Note: the PDK is modified. The flow below ran on IHP SG13G2 with a modified .lib file, in which the cells' delays, pin capacitances and power were randomly rescaled. The results are therefore not those of the original IHP SG13G2. The other PDK files (.lef, .gds, wire RC) are unchanged.

[src/rtl/cpu_clk_gen.sv]
// CPU clock generator: free-running board-clock counter plus a registered CPU clock
// with RUN / STEP / BURST / HALT modes that only change at CPU-period boundaries.
//
// state | meaning
// IDLE  | clk_cpu low, waiting for a launch condition; mode_q tracks mode
// HIGH  | clk_cpu high for div_q+1 clk cycles
// LOW   | clk_cpu low for div_q+1 clk cycles, then continue or return to IDLE
module cpu_clk_gen #(
  parameter int CNT_W      = 32,
  parameter int DIV_W      = 8,
  parameter int DEB_CYCLES = 16,
  parameter int BURST_W    = 16
) (
  input  logic               clk,
  input  logic               rst,
  input  logic [1:0]         mode,
  input  logic [DIV_W-1:0]   div_sel,
  input  logic               hand_btn,
  input  logic [BURST_W-1:0] burst_len,
  input  logic               burst_go,
  output logic [CNT_W-1:0]   clkdiv,
  output logic               clk_cpu,
  output logic               cpu_tick,
  output logic               busy
);

  localparam logic [1:0] M_RUN   = 2'b00;
  localparam logic [1:0] M_STEP  = 2'b01;
  localparam logic [1:0] M_BURST = 2'b10;
  localparam int DEB_W = $clog2(DEB_CYCLES + 1);
  localparam logic [DEB_W-1:0] DEB_LAST = DEB_W'(DEB_CYCLES - 1);

  typedef enum logic [1:0] {IDLE, HIGH, LOW} state_t;

  state_t             state;
  logic [DIV_W-1:0]   hp_cnt;
  logic [1:0]         mode_q;
  logic [BURST_W-1:0] remaining;
  logic               step_pend;
  logic               btn_s1, btn_s2;
  logic               deb_lvl;
  logic [DEB_W-1:0]   deb_cnt;
  logic               deb_rise;
  logic               launch;

  always_ff @(posedge clk or posedge rst) begin
    if (rst) clkdiv <= '0;
    else     clkdiv <= clkdiv + CNT_W'(1);
  end

  always_ff @(posedge clk or posedge rst) begin
    if (rst) begin
      btn_s1 <= 1'b0;
      btn_s2 <= 1'b0;
    end else begin
      btn_s1 <= hand_btn;
      btn_s2 <= btn_s1;
    end
  end

  // The debounced level flips on the DEB_CYCLES-th consecutive differing sample.
  assign deb_rise = btn_s2 && !deb_lvl && (deb_cnt == DEB_LAST);

  always_ff @(posedge clk or posedge rst) begin
    if (rst) begin
      deb_lvl <= 1'b0;
      deb_cnt <= '0;
    end else if (btn_s2 == deb_lvl) begin
      deb_cnt <= '0;
    end else if (deb_cnt == DEB_LAST) begin
      deb_lvl <= btn_s2;
      deb_cnt <= '0;
    end else begin
      deb_cnt <= deb_cnt + DEB_W'(1);
    end
  end

  always_comb begin
    launch = 1'b0;
    unique case (mode)
      M_RUN:   launch = 1'b1;
      M_STEP:  launch = step_pend;
      M_BURST: launch = burst_go && (burst_len != '0);
      default: launch = 1'b0;
    endcase
  end

  // hp_cnt is loaded with div_sel at every phase entry and counts down to zero.
  always_ff @(posedge clk or posedge rst) begin
    if (rst) begin
      state     <= IDLE;
      hp_cnt    <= '0;
      mode_q    <= '0;
      remaining <= '0;
      step_pend <= 1'b0;
      clk_cpu   <= 1'b0;
      cpu_tick  <= 1'b0;
      busy      <= 1'b0;
    end else begin
      cpu_tick <= 1'b0;
      if (mode != M_STEP) step_pend <= 1'b0;
      else if (deb_rise)  step_pend <= 1'b1;

      case (state)
        IDLE: begin
          mode_q  <= mode;
          clk_cpu <= 1'b0;
          if (launch) begin
            state    <= HIGH;
            clk_cpu  <= 1'b1;
            cpu_tick <= 1'b1;
            busy     <= 1'b1;
            hp_cnt   <= div_sel;
            if (mode == M_STEP) begin
              step_pend <= 1'b0;
              remaining <= BURST_W'(1);
            end else if (mode == M_BURST) begin
              remaining <= burst_len;
            end
          end
        end
        HIGH: begin
          if (hp_cnt == '0) begin
            state   <= LOW;
            clk_cpu <= 1'b0;
            hp_cnt  <= div_sel;
          end else begin
            hp_cnt <= hp_cnt - DIV_W'(1);
          end
        end
        LOW: begin
          if (hp_cnt == '0) begin
            if (mode_q == M_RUN && mode == M_RUN) begin
              state    <= HIGH;
              clk_cpu  <= 1'b1;
              cpu_tick <= 1'b1;
              hp_cnt   <= div_sel;
            end else if (mode_q == M_BURST && mode == M_BURST &&
                         remaining > BURST_W'(1)) begin
              state     <= HIGH;
              clk_cpu   <= 1'b1;
              cpu_tick  <= 1'b1;
              hp_cnt    <= div_sel;
              remaining <= remaining - BURST_W'(1);
            end else begin
              state <= IDLE;
              busy  <= 1'b0;
            end
          end else begin
            hp_cnt <= hp_cnt - DIV_W'(1);
          end
        end
        default: begin
          state   <= IDLE;
          clk_cpu <= 1'b0;
          busy    <= 1'b0;
        end
      endcase
    end
  end

endmodule

[config.mk]
export PLATFORM = ihp-sg13g2
export DESIGN_NAME = cpu_clk_gen
export DESIGN_NICKNAME = d
export VERILOG_FILES = /design/src/rtl/cpu_clk_gen.sv
export SDC_FILE = /design/constraint.sdc
export NUM_CORES = 1
export LEC_CHECK = 0
export ABC_AREA = 1
export BUFFER_PORTS_ARGS = -buffer_cell sg13g2_buf_2
export CAP_MARGIN = 20
export CORE_MARGIN = 18
export CORE_UTILIZATION = 61
export DETAILED_ROUTE_END_ITERATION = 16
export LIB_FILES = /design/modified/sg13g2_stdcell_typ_1p20V_25C.lib
export PLACE_DENSITY = 0.88
export RECOVER_POWER = 25
export SLEW_MARGIN = 10
export SYNTH_ARGS = -nofsm -noshare
export SYNTH_HDL_FRONTEND = slang
export SYNTH_SLANG_ARGS = --single-unit
[constraint.sdc]
create_clock -name clk -period 9.05 [get_ports clk]
set_input_delay 0.4525 -clock clk [delete_from_list [all_inputs] [get_ports clk]]
set_output_delay 0.4525 -clock clk [all_outputs]
set_load 0.005 [all_outputs]
[ihp-sg13g2_excerpts/config.mk]
# Excerpt of ihp-sg13g2/config.mk
# A value set with ?= is a default, which the design's own settings replace.
export DONT_USE_CELLS += \
sg13g2_lgcp_1 \
sg13g2_sighold \
sg13g2_slgcp_1 \
sg13g2_dfrbp_2
export CORE_MARGIN ?= 17.5
export PLACE_DENSITY ?= 0.65
export MIN_ROUTING_LAYER    ?= Metal2
export MAX_ROUTING_LAYER    ?= Metal5
[ihp-sg13g2_excerpts/tech.lef]
# Excerpt of ihp-sg13g2/lef/sg13g2_tech.lef
LAYER Metal2
  TYPE ROUTING ;
  DIRECTION VERTICAL ;
  PITCH 0.48 ;
  WIDTH 0.20 ;
END Metal2
LAYER Metal3
  TYPE ROUTING ;
  DIRECTION HORIZONTAL ;
  PITCH 0.42 ;
  WIDTH 0.20 ;
END Metal3
LAYER Metal4
  TYPE ROUTING ;
  DIRECTION VERTICAL ;
  PITCH 0.48 ;
  WIDTH 0.20 ;
END Metal4
LAYER Metal5
  TYPE ROUTING ;
  DIRECTION HORIZONTAL ;
  PITCH 0.42 ;
  WIDTH 0.20 ;
END Metal5
# Excerpt of ihp-sg13g2/lef/sg13g2_stdcell.lef
SITE CoreSite
  CLASS CORE ;
  SIZE 0.48 BY 3.78 ;
END CoreSite
[ihp-sg13g2_excerpts/setRC.tcl]
# Excerpt of ihp-sg13g2/setRC.tcl
# kohm/um and pF/um, for estimates until the routed wires are extracted.
set_layer_rc -layer Metal2 -resistance 2.53519E-03 -capacitance 1.69121E-04
set_layer_rc -layer Metal3 -resistance 1.54329E-03 -capacitance 1.82832E-04
set_layer_rc -layer Metal4 -resistance 6.31424E-04 -capacitance 1.66454E-04
set_layer_rc -layer Metal5 -resistance 6.84051E-04 -capacitance 8.57431E-05
set_wire_rc -signal -resistance 2.07259E-03 -capacitance 1.73072E-04
set_wire_rc -clock -resistance 2.48603E-03 -capacitance 1.44812E-04
[ihp-sg13g2_excerpts/modified/cells.lib]
/* Modified .lib (not the original IHP SG13G2 values) */
/* Excerpt of the modified library that the flow read. It holds, for a selection of cell families,
   the type with the most total area after synthesis of the first run. It also covers part of the
   worst setup path after synthesis of the first run. Some of that path's arcs have their delay
   table, with only the index points near the path's slews and loads. Further tables are examples,
   with their first few index points only. Other cells, attributes and tables are omitted. */
/* /design/modified/sg13g2_stdcell_typ_1p20V_25C.lib (modified) */
library (sg13g2_stdcell_typ_1p20V_25C) {
  delay_model : table_lookup;
  capacitive_load_unit (1,pf);
  leakage_power_unit : "1pW";
  time_unit : "1ns";
  voltage_unit : "1V";
  nom_voltage : 1.2;
  power_lut_template (POWER_7x7ds1) {
    variable_1 : input_transition_time;
    variable_2 : total_output_net_capacitance;
  }
  lu_table_template (TIMING_DELAY_7x7ds1) {
    variable_1 : input_net_transition;
    variable_2 : total_output_net_capacitance;
  }
  power_lut_template (passive_POWER_7x1ds1) {
    variable_1 : input_transition_time;
  }
  cell (sg13g2_a21oi_1) {
    area : 9.072;
    cell_leakage_power : 70.9757;
    pin (Y) {
      direction : "output";
      function : "!((A1*A2)+B1)";
      max_capacitance : 0.3;
      timing () {
        related_pin : "A1";
        timing_sense : negative_unate;
        timing_type : combinational;
        cell_rise (TIMING_DELAY_7x7ds1) {
          index_1 ("0.0186, 0.0966, 0.174");
          index_2 ("0.001, 0.0234, 0.039");
          values ( \
            "0.0811546, 0.309156, 0.464913", \
            "0.125681, 0.36531, 0.521801", \
            "0.150054, 0.412522, 0.571004" \
          );
        }
      }
    }
    pin (A1) {
      direction : "input";
      capacitance : 0.00403865;
      rise_capacitance : 0.00400113;
      fall_capacitance : 0.00407617;
    }
    pin (A2) {
      direction : "input";
      capacitance : 0.00408632;
      rise_capacitance : 0.0041484;
      fall_capacitance : 0.00402423;
    }
    pin (B1) {
      direction : "input";
      capacitance : 0.00385691;
      rise_capacitance : 0.00395139;
      fall_capacitance : 0.00376244;
    }
  }
  cell (sg13g2_and4_1) {
    area : 14.5152;
    cell_leakage_power : 132.161;
    pin (X) {
      direction : "output";
      function : "(A*B*C*D)";
      max_capacitance : 0.3;
      timing () {
        related_pin : "A";
        timing_sense : positive_unate;
        timing_type : combinational;
        cell_rise (TIMING_DELAY_7x7ds1) {
          index_1 ("0.0186, 0.0966, 0.174");
          index_2 ("0.001, 0.0234");
          values ( \
            "0.185466, 0.320539", \
            "0.234492, 0.370683", \
            "0.274533, 0.412219" \
          );
        }
      }
    }
    pin (A) {
      direction : "input";
      capacitance : 0.00286742;
      rise_capacitance : 0.00285124;
      fall_capacitance : 0.0028836;
    }
    pin (B) {
      direction : "input";
      capacitance : 0.00301991;
      rise_capacitance : 0.00306161;
      fall_capacitance : 0.00297819;
    }
    pin (C) {
      direction : "input";
      capacitance : 0.00301434;
      rise_capacitance : 0.00306731;
      fall_capacitance : 0.00296137;
    }
    pin (D) {
      direction : "input";
      capacitance : 0.00302397;
      rise_capacitance : 0.00308837;
      fall_capacitance : 0.00295956;
    }
  }
  cell (sg13g2_buf_1) {
    area : 7.2576;
    cell_leakage_power : 87.1504;
    pin (X) {
      direction : "output";
      function : "A";
      max_capacitance : 0.3;
      timing () {
        related_pin : "A";
        timing_sense : positive_unate;
        timing_type : combinational;
        cell_rise (TIMING_DELAY_7x7ds1) {
          index_1 ("0.0186, 0.0966, 0.174");
          index_2 ("0.001, 0.0234");
          values ( \
            "0.056162, 0.130306", \
            "0.093761, 0.168628", \
            "0.11728, 0.19298" \
          );
        }
      }
    }
    pin (A) {
      direction : "input";
      capacitance : 0.00219549;
      rise_capacitance : 0.00222395;
      fall_capacitance : 0.00216703;
    }
  }
  cell (sg13g2_dfrbpq_1) {
    area : 48.9888;
    cell_leakage_power : 229.732;
    pin (Q) {
      direction : "output";
      function : "IQ";
      max_capacitance : 0.3;
      timing () {
        related_pin : "CLK";
        timing_sense : non_unate;
        timing_type : rising_edge;
        cell_rise (TIMING_DELAY_7x7ds1) {
          index_1 ("0.0186, 0.0966");
          index_2 ("0.001, 0.0234");
          values ( \
            "0.228216, 0.323472", \
            "0.283069, 0.379165" \
          );
        }
      }
    }
    pin (CLK) {
      direction : "input";
      capacitance : 0.00307434;
      rise_capacitance : 0.00329598;
      fall_capacitance : 0.00281577;
      internal_power () {
        rise_power (passive_POWER_7x1ds1) {
          index_1 ("0.0186, 0.0966");
          values ( \
            "0.00762229, 0.00735574" \
          );
        }
      }
    }
    pin (D) {
      direction : "input";
      capacitance : 0.00157578;
      rise_capacitance : 0.00156458;
      fall_capacitance : 0.00158699;
    }
    pin (RESET_B) {
      direction : "input";
      capacitance : 0.00564619;
      rise_capacitance : 0.00565721;
      fall_capacitance : 0.005637;
    }
    ff (IQ,IQN) {
      clear : "RESET_B'";
      clocked_on : "CLK";
      next_state : "D";
    }
  }
  cell (sg13g2_inv_1) {
    area : 5.4432;
    cell_leakage_power : 42.2121;
    pin (Y) {
      direction : "output";
      function : "!(A)";
      max_capacitance : 0.3;
      timing () {
        related_pin : "A";
        timing_sense : negative_unate;
        timing_type : combinational;
        cell_rise (TIMING_DELAY_7x7ds1) {
          index_1 ("0.0186, 0.0966");
          index_2 ("0.001, 0.0234, 0.039");
          values ( \
            "0.0415407, 0.171492, 0.258837", \
            "0.0804635, 0.257306, 0.348131" \
          );
        }
      }
    }
    pin (A) {
      direction : "input";
      capacitance : 0.00329757;
      rise_capacitance : 0.00335708;
      fall_capacitance : 0.00323807;
    }
  }
  cell (sg13g2_nand2_1) {
    area : 7.2576;
    cell_leakage_power : 69.0588;
    pin (Y) {
      direction : "output";
      function : "!(A*B)";
      max_capacitance : 0.3;
      timing () {
        related_pin : "A";
        timing_sense : negative_unate;
        timing_type : combinational;
        cell_rise (TIMING_DELAY_7x7ds1) {
          index_1 ("0.0966, 0.174");
          index_2 ("0.001, 0.0234");
          values ( \
            "0.0594396, 0.176138", \
            "0.0736838, 0.222099" \
          );
        }
      }
      internal_power () {
        related_pin : "B";
        rise_power (POWER_7x7ds1) {
          index_1 ("0.0186, 0.0966, 0.174");
          index_2 ("0.001, 0.0234");
          values ( \
            "0.00157288, 0.00169185", \
            "0.00144987, 0.00158208", \
            "0.00154368, 0.00153236" \
          );
        }
      }
    }
    pin (A) {
      direction : "input";
      capacitance : 0.00285707;
      rise_capacitance : 0.00289836;
      fall_capacitance : 0.00281578;
    }
    pin (B) {
      direction : "input";
      capacitance : 0.00294834;
      rise_capacitance : 0.00306507;
      fall_capacitance : 0.0028316;
    }
  }
  cell (sg13g2_nand2_2) {
    area : 10.8864;
    pin (Y) {
      direction : "output";
      function : "!(A*B)";
      max_capacitance : 0.6;
      timing () {
        related_pin : "A";
        timing_sense : negative_unate;
        timing_type : combinational;
        cell_fall (TIMING_DELAY_7x7ds1) {
          index_1 ("0.0966, 0.174, 0.3294");
          index_2 ("0.001, 0.0468, 0.078");
          values ( \
            "0.0661833, 0.231044, 0.32258", \
            "0.0822248, 0.279946, 0.377098", \
            "0.103816, 0.356887, 0.470458" \
          );
        }
      }
    }
    pin (A) {
      direction : "input";
      capacitance : 0.0055357;
      rise_capacitance : 0.00562738;
      fall_capacitance : 0.00544404;
    }
    pin (B) {
      direction : "input";
      capacitance : 0.005656;
      rise_capacitance : 0.00589279;
      fall_capacitance : 0.00541921;
    }
  }
  cell (sg13g2_nor2_1) {
    area : 7.2576;
    cell_leakage_power : 46.4372;
    pin (Y) {
      direction : "output";
      function : "!(A+B)";
      max_capacitance : 0.3;
      internal_power () {
        related_pin : "B";
        rise_power (POWER_7x7ds1) {
          index_1 ("0.0186, 0.0966");
          index_2 ("0.001, 0.0234, 0.039");
          values ( \
            "0.00268379, 0.00318576, 0.00318878", \
            "0.00258356, 0.00288144, 0.00292411" \
          );
        }
      }
    }
    pin (A) {
      direction : "input";
      capacitance : 0.00361841;
      rise_capacitance : 0.00358449;
      fall_capacitance : 0.00365232;
    }
    pin (B) {
      direction : "input";
      capacitance : 0.00347368;
      rise_capacitance : 0.0035614;
      fall_capacitance : 0.00338595;
    }
  }
  cell (sg13g2_nor2_2) {
    area : 10.8864;
    pin (Y) {
      direction : "output";
      function : "!(A+B)";
      max_capacitance : 0.3;
      timing () {
        related_pin : "B";
        timing_sense : negative_unate;
        timing_type : combinational;
        cell_rise (TIMING_DELAY_7x7ds1) {
          index_1 ("0.3294, 0.6408");
          index_2 ("0.001, 0.0234");
          values ( \
            "0.0944547, 0.252146", \
            "0.118107, 0.32782" \
          );
        }
      }
    }
    pin (A) {
      direction : "input";
      capacitance : 0.00690595;
      rise_capacitance : 0.00685154;
      fall_capacitance : 0.00696036;
    }
    pin (B) {
      direction : "input";
      capacitance : 0.00666914;
      rise_capacitance : 0.00684383;
      fall_capacitance : 0.00649444;
    }
  }
  cell (sg13g2_o21ai_1) {
    area : 9.072;
    cell_leakage_power : 103.845;
    pin (Y) {
      direction : "output";
      function : "!((A1+A2)*B1)";
      max_capacitance : 0.3;
      timing () {
        related_pin : "A1";
        timing_sense : negative_unate;
        timing_type : combinational;
        cell_rise (TIMING_DELAY_7x7ds1) {
          index_1 ("0.0186, 0.0966");
          index_2 ("0.001, 0.0234, 0.039");
          values ( \
            "0.136357, 0.456199, 0.675207", \
            "0.194511, 0.522305, 0.741891" \
          );
        }
      }
    }
    pin (A1) {
      direction : "input";
      capacitance : 0.0032704;
      rise_capacitance : 0.00336025;
      fall_capacitance : 0.00318055;
    }
    pin (A2) {
      direction : "input";
      capacitance : 0.00324038;
      rise_capacitance : 0.00342171;
      fall_capacitance : 0.00305905;
    }
    pin (B1) {
      direction : "input";
      capacitance : 0.00311334;
      rise_capacitance : 0.00320063;
      fall_capacitance : 0.00302605;
    }
  }
  cell (sg13g2_or2_1) {
    area : 9.072;
    cell_leakage_power : 50.5538;
    pin (X) {
      direction : "output";
      function : "(A+B)";
      max_capacitance : 0.3;
      timing () {
        related_pin : "A";
        timing_sense : positive_unate;
        timing_type : combinational;
        cell_rise (TIMING_DELAY_7x7ds1) {
          index_1 ("0.0186, 0.0966, 0.174");
          index_2 ("0.001, 0.0234");
          values ( \
            "0.0935687, 0.203086", \
            "0.15526, 0.265646", \
            "0.195045, 0.306874" \
          );
        }
      }
    }
    pin (A) {
      direction : "input";
      capacitance : 0.00234531;
      rise_capacitance : 0.00233634;
      fall_capacitance : 0.00235428;
    }
    pin (B) {
      direction : "input";
      capacitance : 0.00218226;
      rise_capacitance : 0.00223151;
      fall_capacitance : 0.00213301;
    }
  }
  cell (sg13g2_xnor2_1) {
    area : 14.5152;
    cell_leakage_power : 85.6975;
    pin (Y) {
      direction : "output";
      function : "!(A^B)";
      max_capacitance : 0.3;
      timing () {
        related_pin : "A";
        timing_sense : non_unate;
        timing_type : combinational;
        cell_rise (TIMING_DELAY_7x7ds1) {
          index_1 ("0.0186, 0.0966, 0.174");
          index_2 ("0.001, 0.0234, 0.039");
          values ( \
            "0.102265, 0.35046, 0.519532", \
            "0.154043, 0.410936, 0.580693", \
            "0.186209, 0.46317, 0.634393" \
          );
        }
      }
    }
    pin (A) {
      direction : "input";
      capacitance : 0.00657749;
      rise_capacitance : 0.00661633;
      fall_capacitance : 0.00653866;
    }
    pin (B) {
      direction : "input";
      capacitance : 0.00595332;
      rise_capacitance : 0.00597824;
      fall_capacitance : 0.0059284;
    }
  }
}
Results with the modified .lib:
# Word level (Yosys, flattened, before mapping)
# Cells that the tools add are included.
dict set report totals {
  in_bits 30
  regBits 72
}
dict set report classes {
  n_lt_le_gt_ge 1
  reduce_logical 20
  bitwise 2
  n_eq_ne 17
  addsub 4
  muxes 42
}
# operator count
set ops {}
lappend ops {{$mux 16} 6}
lappend ops {{$mux 8} 5}
lappend ops {{$add 32x1->32 const B} 1}
lappend ops {{$pmux 16 s2} 1}
lappend ops {{$pmux 8 s3} 1}
lappend ops {{$mux 1} 19}
lappend ops {{$gt 16x1->1 const B} 1}
lappend ops {{$reduce_bool 16->1} 1}
lappend ops {{$sub 16x1->16 const B} 1}
lappend ops {{$ne 2x2->1 const B} 6}
lappend ops {{$mux 5} 2}
lappend ops {{$pmux 1 s3} 3}
lappend ops {{$reduce_and 3->1} 3}
lappend ops {{$logic_not 8->1} 1}
lappend ops {{$sub 8x1->8 const B} 1}
lappend ops {{$eq 2x2->1 const B} 3}
lappend ops {{$logic_and 1x1->1} 6}
lappend ops {{$logic_not 2->1} 3}
lappend ops {{$mux 2} 3}
lappend ops {{$ne 3x3->1 const B} 2}
lappend ops {{$pmux 2 s3} 1}
lappend ops {{$reduce_and 6->1} 1}
lappend ops {{$add 5x1->5 const B} 1}
lappend ops {{$eq 5x4->1 const B} 1}
lappend ops {{other kinds (11)} 13}

# Longest topological paths before layout
# Gate-level depths: netlist of the first run.
dict set report depth {
  word_depth 8
  ltp_mapped 16
  ltp_nobuf 16
}

# Worst setup path after synthesis of the first run
# No wires, ideal clock.
dict set report synth_path {
  path_type {register to register}
  start {reg clkdiv[0]}
  end {reg clkdiv[29]}
  setup_ns 0.183
  setup_slack_ns 5.614
  n_path_buf 0
  t_arrival_ns 3.253
  path_stages_with_launch 14
  path_cell_list {dfrbpq_1 > nand2_2 > nor3_2 > nand4_1 > nor3_2 > nand4_1 > nor3_2 > nand4_1 > nor3_2 > nand4_1 > nor2_2 > nand3_1 > nand2_1 > nand2_1}
}
dict set report synth_via {
  elab_chain_len 1
}
# item line
set synth_lines {}
lappend synth_lines {{start: declaration} 21} ;# output logic [CNT_W-1:0] clkdiv,
lappend synth_lines {{start signal: assignment} 48} ;# else clkdiv <= clkdiv + CNT_W'(1);
lappend synth_lines {{$add 32x1->32} 48}
# Every way passes these cells.
# A chain may end at the register's enable or synchronous reset.

# Final worst setup path of the first run
# Ends and elaborated chain as after synthesis.

# The excerpt's cells in the synthesized netlist of the first run
# lib_cell count area_um2
set synth_cell_usage {}
lappend synth_cell_usage {dfrbpq_1 72 3527.2}
lappend synth_cell_usage {nor2_1 74 537.1}
lappend synth_cell_usage {nand2_1 54 391.9}
lappend synth_cell_usage {inv_1 66 359.3}
lappend synth_cell_usage {o21ai_1 34 308.4}
lappend synth_cell_usage {a21oi_1 24 217.7}
lappend synth_cell_usage {xnor2_1 15 217.7}
lappend synth_cell_usage {buf_1 5 36.3}
lappend synth_cell_usage {and4_1 1 14.5}
lappend synth_cell_usage {nand2_2 1 10.9}
lappend synth_cell_usage {nor2_2 1 10.9}
lappend synth_cell_usage {or2_1 1 9.1}
lappend synth_cell_usage {{other types (13)} 80 856.0}
lappend synth_cell_usage {total 428 6497.0}

# Slew, load and delay along the worst setup path after synthesis of the first run
# No wires, ideal clock.
dict set report synth_path_start {
  path_type {register to register}
  launch_clk_at_ns 0.0000
}
# lib_cell arc edges in_slew_ns fanout load_cap_pF cell_delay_ns out_arrival_ns
set synth_arcs {}
lappend synth_arcs {dfrbpq_1 {CLK to Q} {rise to rise} 0.0000 4 0.0208 0.2991 0.2991}
lappend synth_arcs {nand2_2 {A to Y} {rise to fall} 0.1359 3 0.0157 0.1328 0.4319}
lappend synth_arcs {nor3_2 {C to Y} {fall to rise} 0.1042 5 0.0184 0.1874 0.6192}
lappend synth_arcs {nand4_1 {A to Y} {rise to fall} 0.1944 3 0.0156 0.3251 0.9443}
lappend synth_arcs {nor3_2 {C to Y} {fall to rise} 0.3003 5 0.0184 0.2447 1.1890}
lappend synth_arcs {nand4_1 {A to Y} {rise to fall} 0.2274 3 0.0156 0.3390 1.5280}
lappend synth_arcs {nor3_2 {C to Y} {fall to rise} 0.3080 5 0.0184 0.2468 1.7748}
lappend synth_arcs {nand4_1 {A to Y} {rise to fall} 0.2288 4 0.0190 0.3834 2.1582}
lappend synth_arcs {nor3_2 {C to Y} {fall to rise} 0.3533 4 0.0129 0.2178 2.3760}
lappend synth_arcs {nand4_1 {A to Y} {rise to fall} 0.1978 4 0.0196 0.3761 2.7520}
lappend synth_arcs {nor2_2 {B to Y} {fall to rise} 0.3534 5 0.0158 0.2032 2.9552}
lappend synth_arcs {nand3_1 {A to Y} {rise to fall} 0.1725 2 0.0055 0.1612 3.1164}
lappend synth_arcs {nand2_1 {A to Y} {fall to rise} 0.1279 1 0.0029 0.0762 3.1926}
lappend synth_arcs {nand2_1 {A to Y} {rise to fall} 0.0593 1 0.0016 0.0609 3.2535}
dict set report synth_capture {
  t_arrival_ns 3.2535
  required_ns 8.8671
  setup_slack_ns 5.6137
}

Results with the modified .lib:
==> flow_summary.toml, run 1 <==
[run_status]
status = "finished, violations left"
violations = "fanout limit"

[finish]
drive_gt1_share_pct = 15.41
seq_area_um2 = 3527
n_fill_cell = 478
most-common-layout-cells = "inv_1, nor2_1, dfrbpq_1"
area_growth_pct = 17.01
n_antenna_cell = 0
multi_input_area_um2 = 2556
finalNonFillerCells = 532
fin_nets = 556
postLayoutCellArea_um2 = 7602
fin_util_pct = 72.52

[sta]
whs_ns = 0.1893
fmax_mhz = 232.5
drv_fanout = 1
hold_viol = 0
relSlewSlack_pct = 78.62
setup_viol = 0
rsz0062_at_grt = "false"
period_needed_ns = 4.300
skew_ns = 0.002893
worstMarginPinSlew_ns = 0.5361
drv_slew = 0
fin_crit_sh_pct = 47.52
layout_setup_ws_ns = 4.750
fin_setup_tns_ns = 0

[floorplanning]
io_pins = 65
core_area_um2 = 10480
rows = 27
taps = 0
die_x_um = 139.2
die_area_um2 = 19380
start_util_pct = 61.98
fp.dieH_um = 139.2

[power]
switching_share_pct = 20.02
p_int_mw = 0.3879
comb_power_share_pct = 3.0
clkPwrFrac_pct = 37.2
p_switching_mw = 0.09716
p_per_area_nw_per_um2 = 63.83
power.leakage_nw = 134.1
irDropWorstVdd_v = 0.0008343
pwr-share-seq_pct = 59.8
total_power_mw = 0.4852

[synthesis]
synth_cell_types = 25
postSynthCellCount = 428
netlist_area_um2 = 6497
ys_seq_elements = 72
yosysWarnings = 1
synth_area_per_cell_um2 = 15.18
yosysSeqAreaShare_pct = 54.29
synth_top_cell_by_area = "dfrbpq_1"
synth_top_area_share_pct = 54.29
synth.area.top_cells = "dfrbpq_1, nor2_1, nand2_1"
syn-num-nets = 458

[cts]
ctsResizeCount = 0
cts_sinks = 72
htree_levels = 4
insertion_delay_ns = 0.37
clk_pin_slew_ns = 0.04
hold_buffers = 0
cts-buffers-inserted = 17
cts_tree = "done"
clk_path_buf_depth = 2
cts_setup_buffers = 0
cts-root-buf = "buf_4"

[drt]
dr.pass1.iters = 4
wl_mm = 11.05
detail_route.wl_per_cell_um = 20.78
routed-via-count = 3065
via_per_inst = 5.761
drc = 0
drt_iter0_drc = 268
postRouteAntennaNets = 0

[place]
dp_cells = 507
place_area_um2 = 7187
dp_hpwl_mm = 8.771
numPortBuffers = 64
gp_congestion = 0.5107
place_ws_ns = 5.034

[grt]
grt_pass1_wl_mm = 18.22
grt_usage_pct = 8.172
grt_overflow = 0
grt_max_degree = 17
grt_pass1_vias = 3053
antenna_found_initial = 0

[critical_path]
cp_max_fo = 5
cp.required_ns = 9.25
end_kind = "register"
reg2reg_from = "clkdiv[0]"
crit_start = "clkdiv[0]"
cp_data_arrival_time_ns = 4.50
crit_type = "register to register"
start_kind = "register"

[hold_path]
hp-start = "hand_btn"
hold_path_class = "primary input to register"

[flow_run]
maxCapViolCount = 0
-- layout make-up --
class	count	area share, %
clock buffers	17	5.155
clock inverters	8	0.5728
inverters	67	4.821
multi-input cells	284	33.63
flip-flops and latches	72	46.40
repair buffers	84	9.427
-- metal layers --
metal / vias to the layer above / routed length (µm) / GRT usage (%)
Metal3: 78 / 4729 / 12.24
Metal5: - / 0 / 0
Metal1: 1644 / - / -
Metal2: 1343 / 5947 / 21.66
Metal4: 0 / 377 / 0
-- cells in the mapped netlist --
library cell	number
a21o_1	6
a21oi_1	24
a221oi_1	1
a22oi_1	11
and4_1	1
buf_1	5
dfrbpq_1	72
inv_1	66
inv_2	1
nand2_1	54
nand2_2	1
nand2b_1	5
nand3_1	17
nand3b_1	2
nand4_1	6
nor2_1	74
nor2_2	1
nor2b_1	9
nor3_1	8
nor3_2	5
nor4_1	5
o21ai_1	34
or2_1	1
xnor2_1	15
xor2_1	4
-- path summary, 6_finish.rpt --
kind,slack (ns),cells after the start,endpoint
max,4.75,13,clkdiv[29]
min,0.19,1,btn_s1
max reg2reg,4.75,13,clkdiv[29]
min reg2reg,0.29,0,btn_s2
max in group asynchronous,7.39,5,remaining[9]
min in group asynchronous,0.77,2,hp_cnt[4]
-- power by group through the flow --
stage | combinational (mW) | sequential, mW | clock [mW]
2_1_floorplan | 0.00766 | 0.296 | 0
3_3_place_gp | 0.0141 | 0.294 | 0
6_report | 0.0146 | 0.290 | 0.180
3_5_place_dp | 0.0145 | 0.294 | 0
5_1_grt | 0.0163 | 0.290 | 0.197
4_1_cts | 0.0146 | 0.290 | 0.184
-- sequential cells by signal, summed over array words and instances (netlist names) --
name / flops
mode_q: 2
state: 2
clkdiv: 32
step_pend: 1
deb_lvl: 1
btn_s2: 1
hp_cnt: 8
cpu_tick: 1
busy: 1
remaining: 16
btn_s1: 1
deb_cnt: 5
clk_cpu: 1
-- worst max-delay path, cell delays in order, from the launching register on --
cell      delay, ns
dfrbpq_1       0.33
nand2_1        0.20
nor3_1         0.38
nand4_1        0.43
nor3_2         0.30
nand4_1        0.40
nor3_2         0.31
nand4_1        0.45
nor3_2         0.27
nand4_1        0.45
nor2_2         0.26
nand3_1        0.20
nand2_1        0.09
nand2_1        0.07
-- cell families after synthesis --
group / after synthesis / share of synthesized area [%]
and+or+nand+nor: 189 / 23.93
buffers and inverters: 72 / 6.200
DFF: 72 / 54.29
AOI/OAI and AO/OA: 76 / 11.33
xor gates and xnor gates: 19 / 4.245
(Power assumes the default switching activity.)
==> run 2: changes to the inputs <==
- CORE_UTILIZATION: 61 -> 56
- PLACE_DENSITY: 0.88 -> 0.81
- clock period: 9.05 -> 4.02 ns (I/O delays scaled with it)
Results with the modified .lib:
==> run 2 against run 1 <==
The flow still finishes with violations (fanout limit). Highest routed layer unchanged. First-iteration DRC count decreased by 18%. Total power grew 130%. Global-route usage is 0.52 points lower. Largest power group unchanged. Sequential cell count stayed put. Worst setup slack worse by 4.3 ns. Register-to-register slack lost 4.3 ns. Cell area increased by 1.3%. Critical path depth increased by 2. Combinational power rose by 130%. Sequential power is 130% higher. Sequential share of layout area shrank 0.58 points. Worst hold slack improved by 0.020 ns.
==> flow_summary.toml, run 2 (synthesis results as in run 1) <==
[floorplanning]
rows = 28
fp.dieH_um = 143.7
die_area_um2 = 20650
start_util_pct = 57.35
core_area_um2 = 11330
io_pins = 65
taps = 0
die_x_um = 143.7

[sta]
setup_viol = 0
relSlewSlack_pct = 79.34
drv_fanout = 1
rsz0062_at_grt = "false"
fin_crit_sh_pct = 87.65
drv_slew = 0
fmax_mhz = 283.8
skew_ns = 0.004618
period_needed_ns = 3.524
worstMarginPinSlew_ns = 0.5180
hold_viol = 0
fin_setup_tns_ns = 0

[critical_path]
cp_data_arrival_time_ns = 3.73
crit_start = "clkdiv[0]"
reg2reg_depth = 15
crit_type = "register to register"
critPathMaxStageDelay_ns = 0.39
ff2ff_setup_slack_ns = 0.50
rr_endpoint = "clkdiv[29]"
cp_max_fo = 5
end_kind = "register"
slowest_stage = "nand4_1"
cp.required_ns = 4.22
reg2reg_from = "clkdiv[0]"
start_kind = "register"
cp-endpoint = "clkdiv[29]"
path_cells = "nand2_2 -> nor3_2 -> nand4_1 -> buf_2 -> nor3_2 -> nand4_1 -> nor3_2 -> nand4_1 -> buf_2 -> nor3_2 -> nand4_1 -> nor2_2 -> nand3_1 -> nand2_1 -> nand2_1"

[power]
power.leakage_nw = 159.3
p_int_mw = 0.8738
p_per_area_nw_per_um2 = 142.4
irDropWorstVdd_v = 0.003775
clkPwrFrac_pct = 37.3
comb_power_share_pct = 3.0
switching_share_pct = 20.26
p_switching_mw = 0.2220
total_power_mw = 1.096
pwr-share-seq_pct = 59.6

[drt]
routed-via-count = 3057
dr.pass1.iters = 4
wl_mm = 10.94
postRouteAntennaNets = 0
via_per_inst = 5.661
detail_route.wl_per_cell_um = 20.26
drc = 0
drt_iter0_drc = 220

[place]
numPortBuffers = 64
dp_hpwl_mm = 8.611
gp_congestion = 0.5074

[finish]
most-common-layout-cells = "nor2_1, inv_1, dfrbpq_1"
largest_register = "clkdiv"
largest_reg_flops = 32
drive_gt1_share_pct = 17.22
area_growth_pct = 18.49
n_fill_cell = 577
mostFrequentLayoutCell = "nor2_1"
reg.largest.list = "clkdiv x32, remaining x16, hp_cnt x8"
fin_nets = 564
n_antenna_cell = 0

[cts]
htree_levels = 4
cts-buffers-inserted = 17
insertion_delay_ns = 0.38
clk_pin_slew_ns = 0.04
cts_tree = "done"
cts-root-buf = "buf_4"
clk_path_buf_depth = 2
cts_sinks = 72

[hold_path]
hold_path_class = "primary input to asynchronous set/reset pin"

[run_status]
violations = "fanout limit"
status = "finished, violations left"

[grt]
antenna_found_initial = 0
grt_max_degree = 17
grt_overflow = 0
grt_pass1_vias = 3131
grt_pass1_wl_mm = 17.92
grt_usage_pct = 7.649

[flow_run]
maxCapViolCount = 0
[run 2: cell type report]
| cell class | count | area, µm² | share of cell area, % |
|---|---|---|---|
| clock buffer | 17 | 391.9 | 5.091 |
| clock inverter | 8 | 43.55 | 0.5656 |
| inverter | 67 | 368.3 | 4.784 |
| multi-input combinational | 284 | 2571 | 33.40 |
| sequential | 72 | 3527 | 45.82 |
| timing repair buffer | 92 | 796.5 | 10.35 |
[run 2: repair_timing]
item                       in CTS  in global routing
hold endpoints to repair        1                  0
setup endpoints to repair       0                 15
setup buffers                   0                  5
gates resized for setup         0                  2
hold buffers                    1                  0
[run 2: worst min-delay path by stage]
stage	start	to	slack [ns]	depth (start not counted)
floorplan	hand_btn	btn_s1	0.25	0
global placement	btn_s1	btn_s2	0.28	0
detailed placement	btn_s1	btn_s2	0.27	0
CTS	rst	deb_cnt[4]	0.19	2
global route	rst	deb_cnt[4]	0.19	2
finish	rst	deb_cnt[4]	0.21	2
[run 2: per-layer routing]
| layer | vias up | routed length (µm) | track usage, % | share of wire, % |
|---|---|---|---|---|
| Metal4 | 0 | 351 | 0.09079 | 3.2 |
| Metal1 | 1663 | - | - | - |
| Metal5 | - | 0 | 0 | 0 |
| Metal2 | 1330 | 5724 | 18.86 | 52 |
| Metal3 | 64 | 4863 | 12.38 | 44 |
[run 2: worst max-delay path, delay by kind of cell, from the launching register on]
| kind | cells | cell delay (ns) |
|---|---|---|
| buf+inv | 2 | 0.29 |
| flops | 1 | 0.33 |
| simple gates | 13 | 2.74 |
[run 2: power by group through the flow]
stage                     Clock (mW)  Combinational, mW  Sequential [mW]
after floorplan                    0             0.0172            0.665
after global placement             0             0.0324            0.661
after detailed placement           0             0.0331            0.661
after CTS                      0.419             0.0338            0.653
after global routing           0.451             0.0373            0.653
final                          0.409             0.0334            0.653
[run 2: through the flow]
step / std cells / hold slack [ns] / worst slack, ns / utilization (%) / cell area, µm²
after detailed placement: 509 / 0.2732 / 0.2103 / 63.57 / 7201
after global placement: 509 / 0.2782 / 0.4345 / 63.57 / 7201
after floorplan: 428 / 0.2481 / 0.5435 / - / 6497
after CTS: 535 / 0.1917 / 0.1807 / 67.55 / 7653
final: 540 / 0.2095 / 0.4963 / 67.95 / 7699
after global routing: 540 / 0.1856 / 0.04601 / 67.95 / 7699
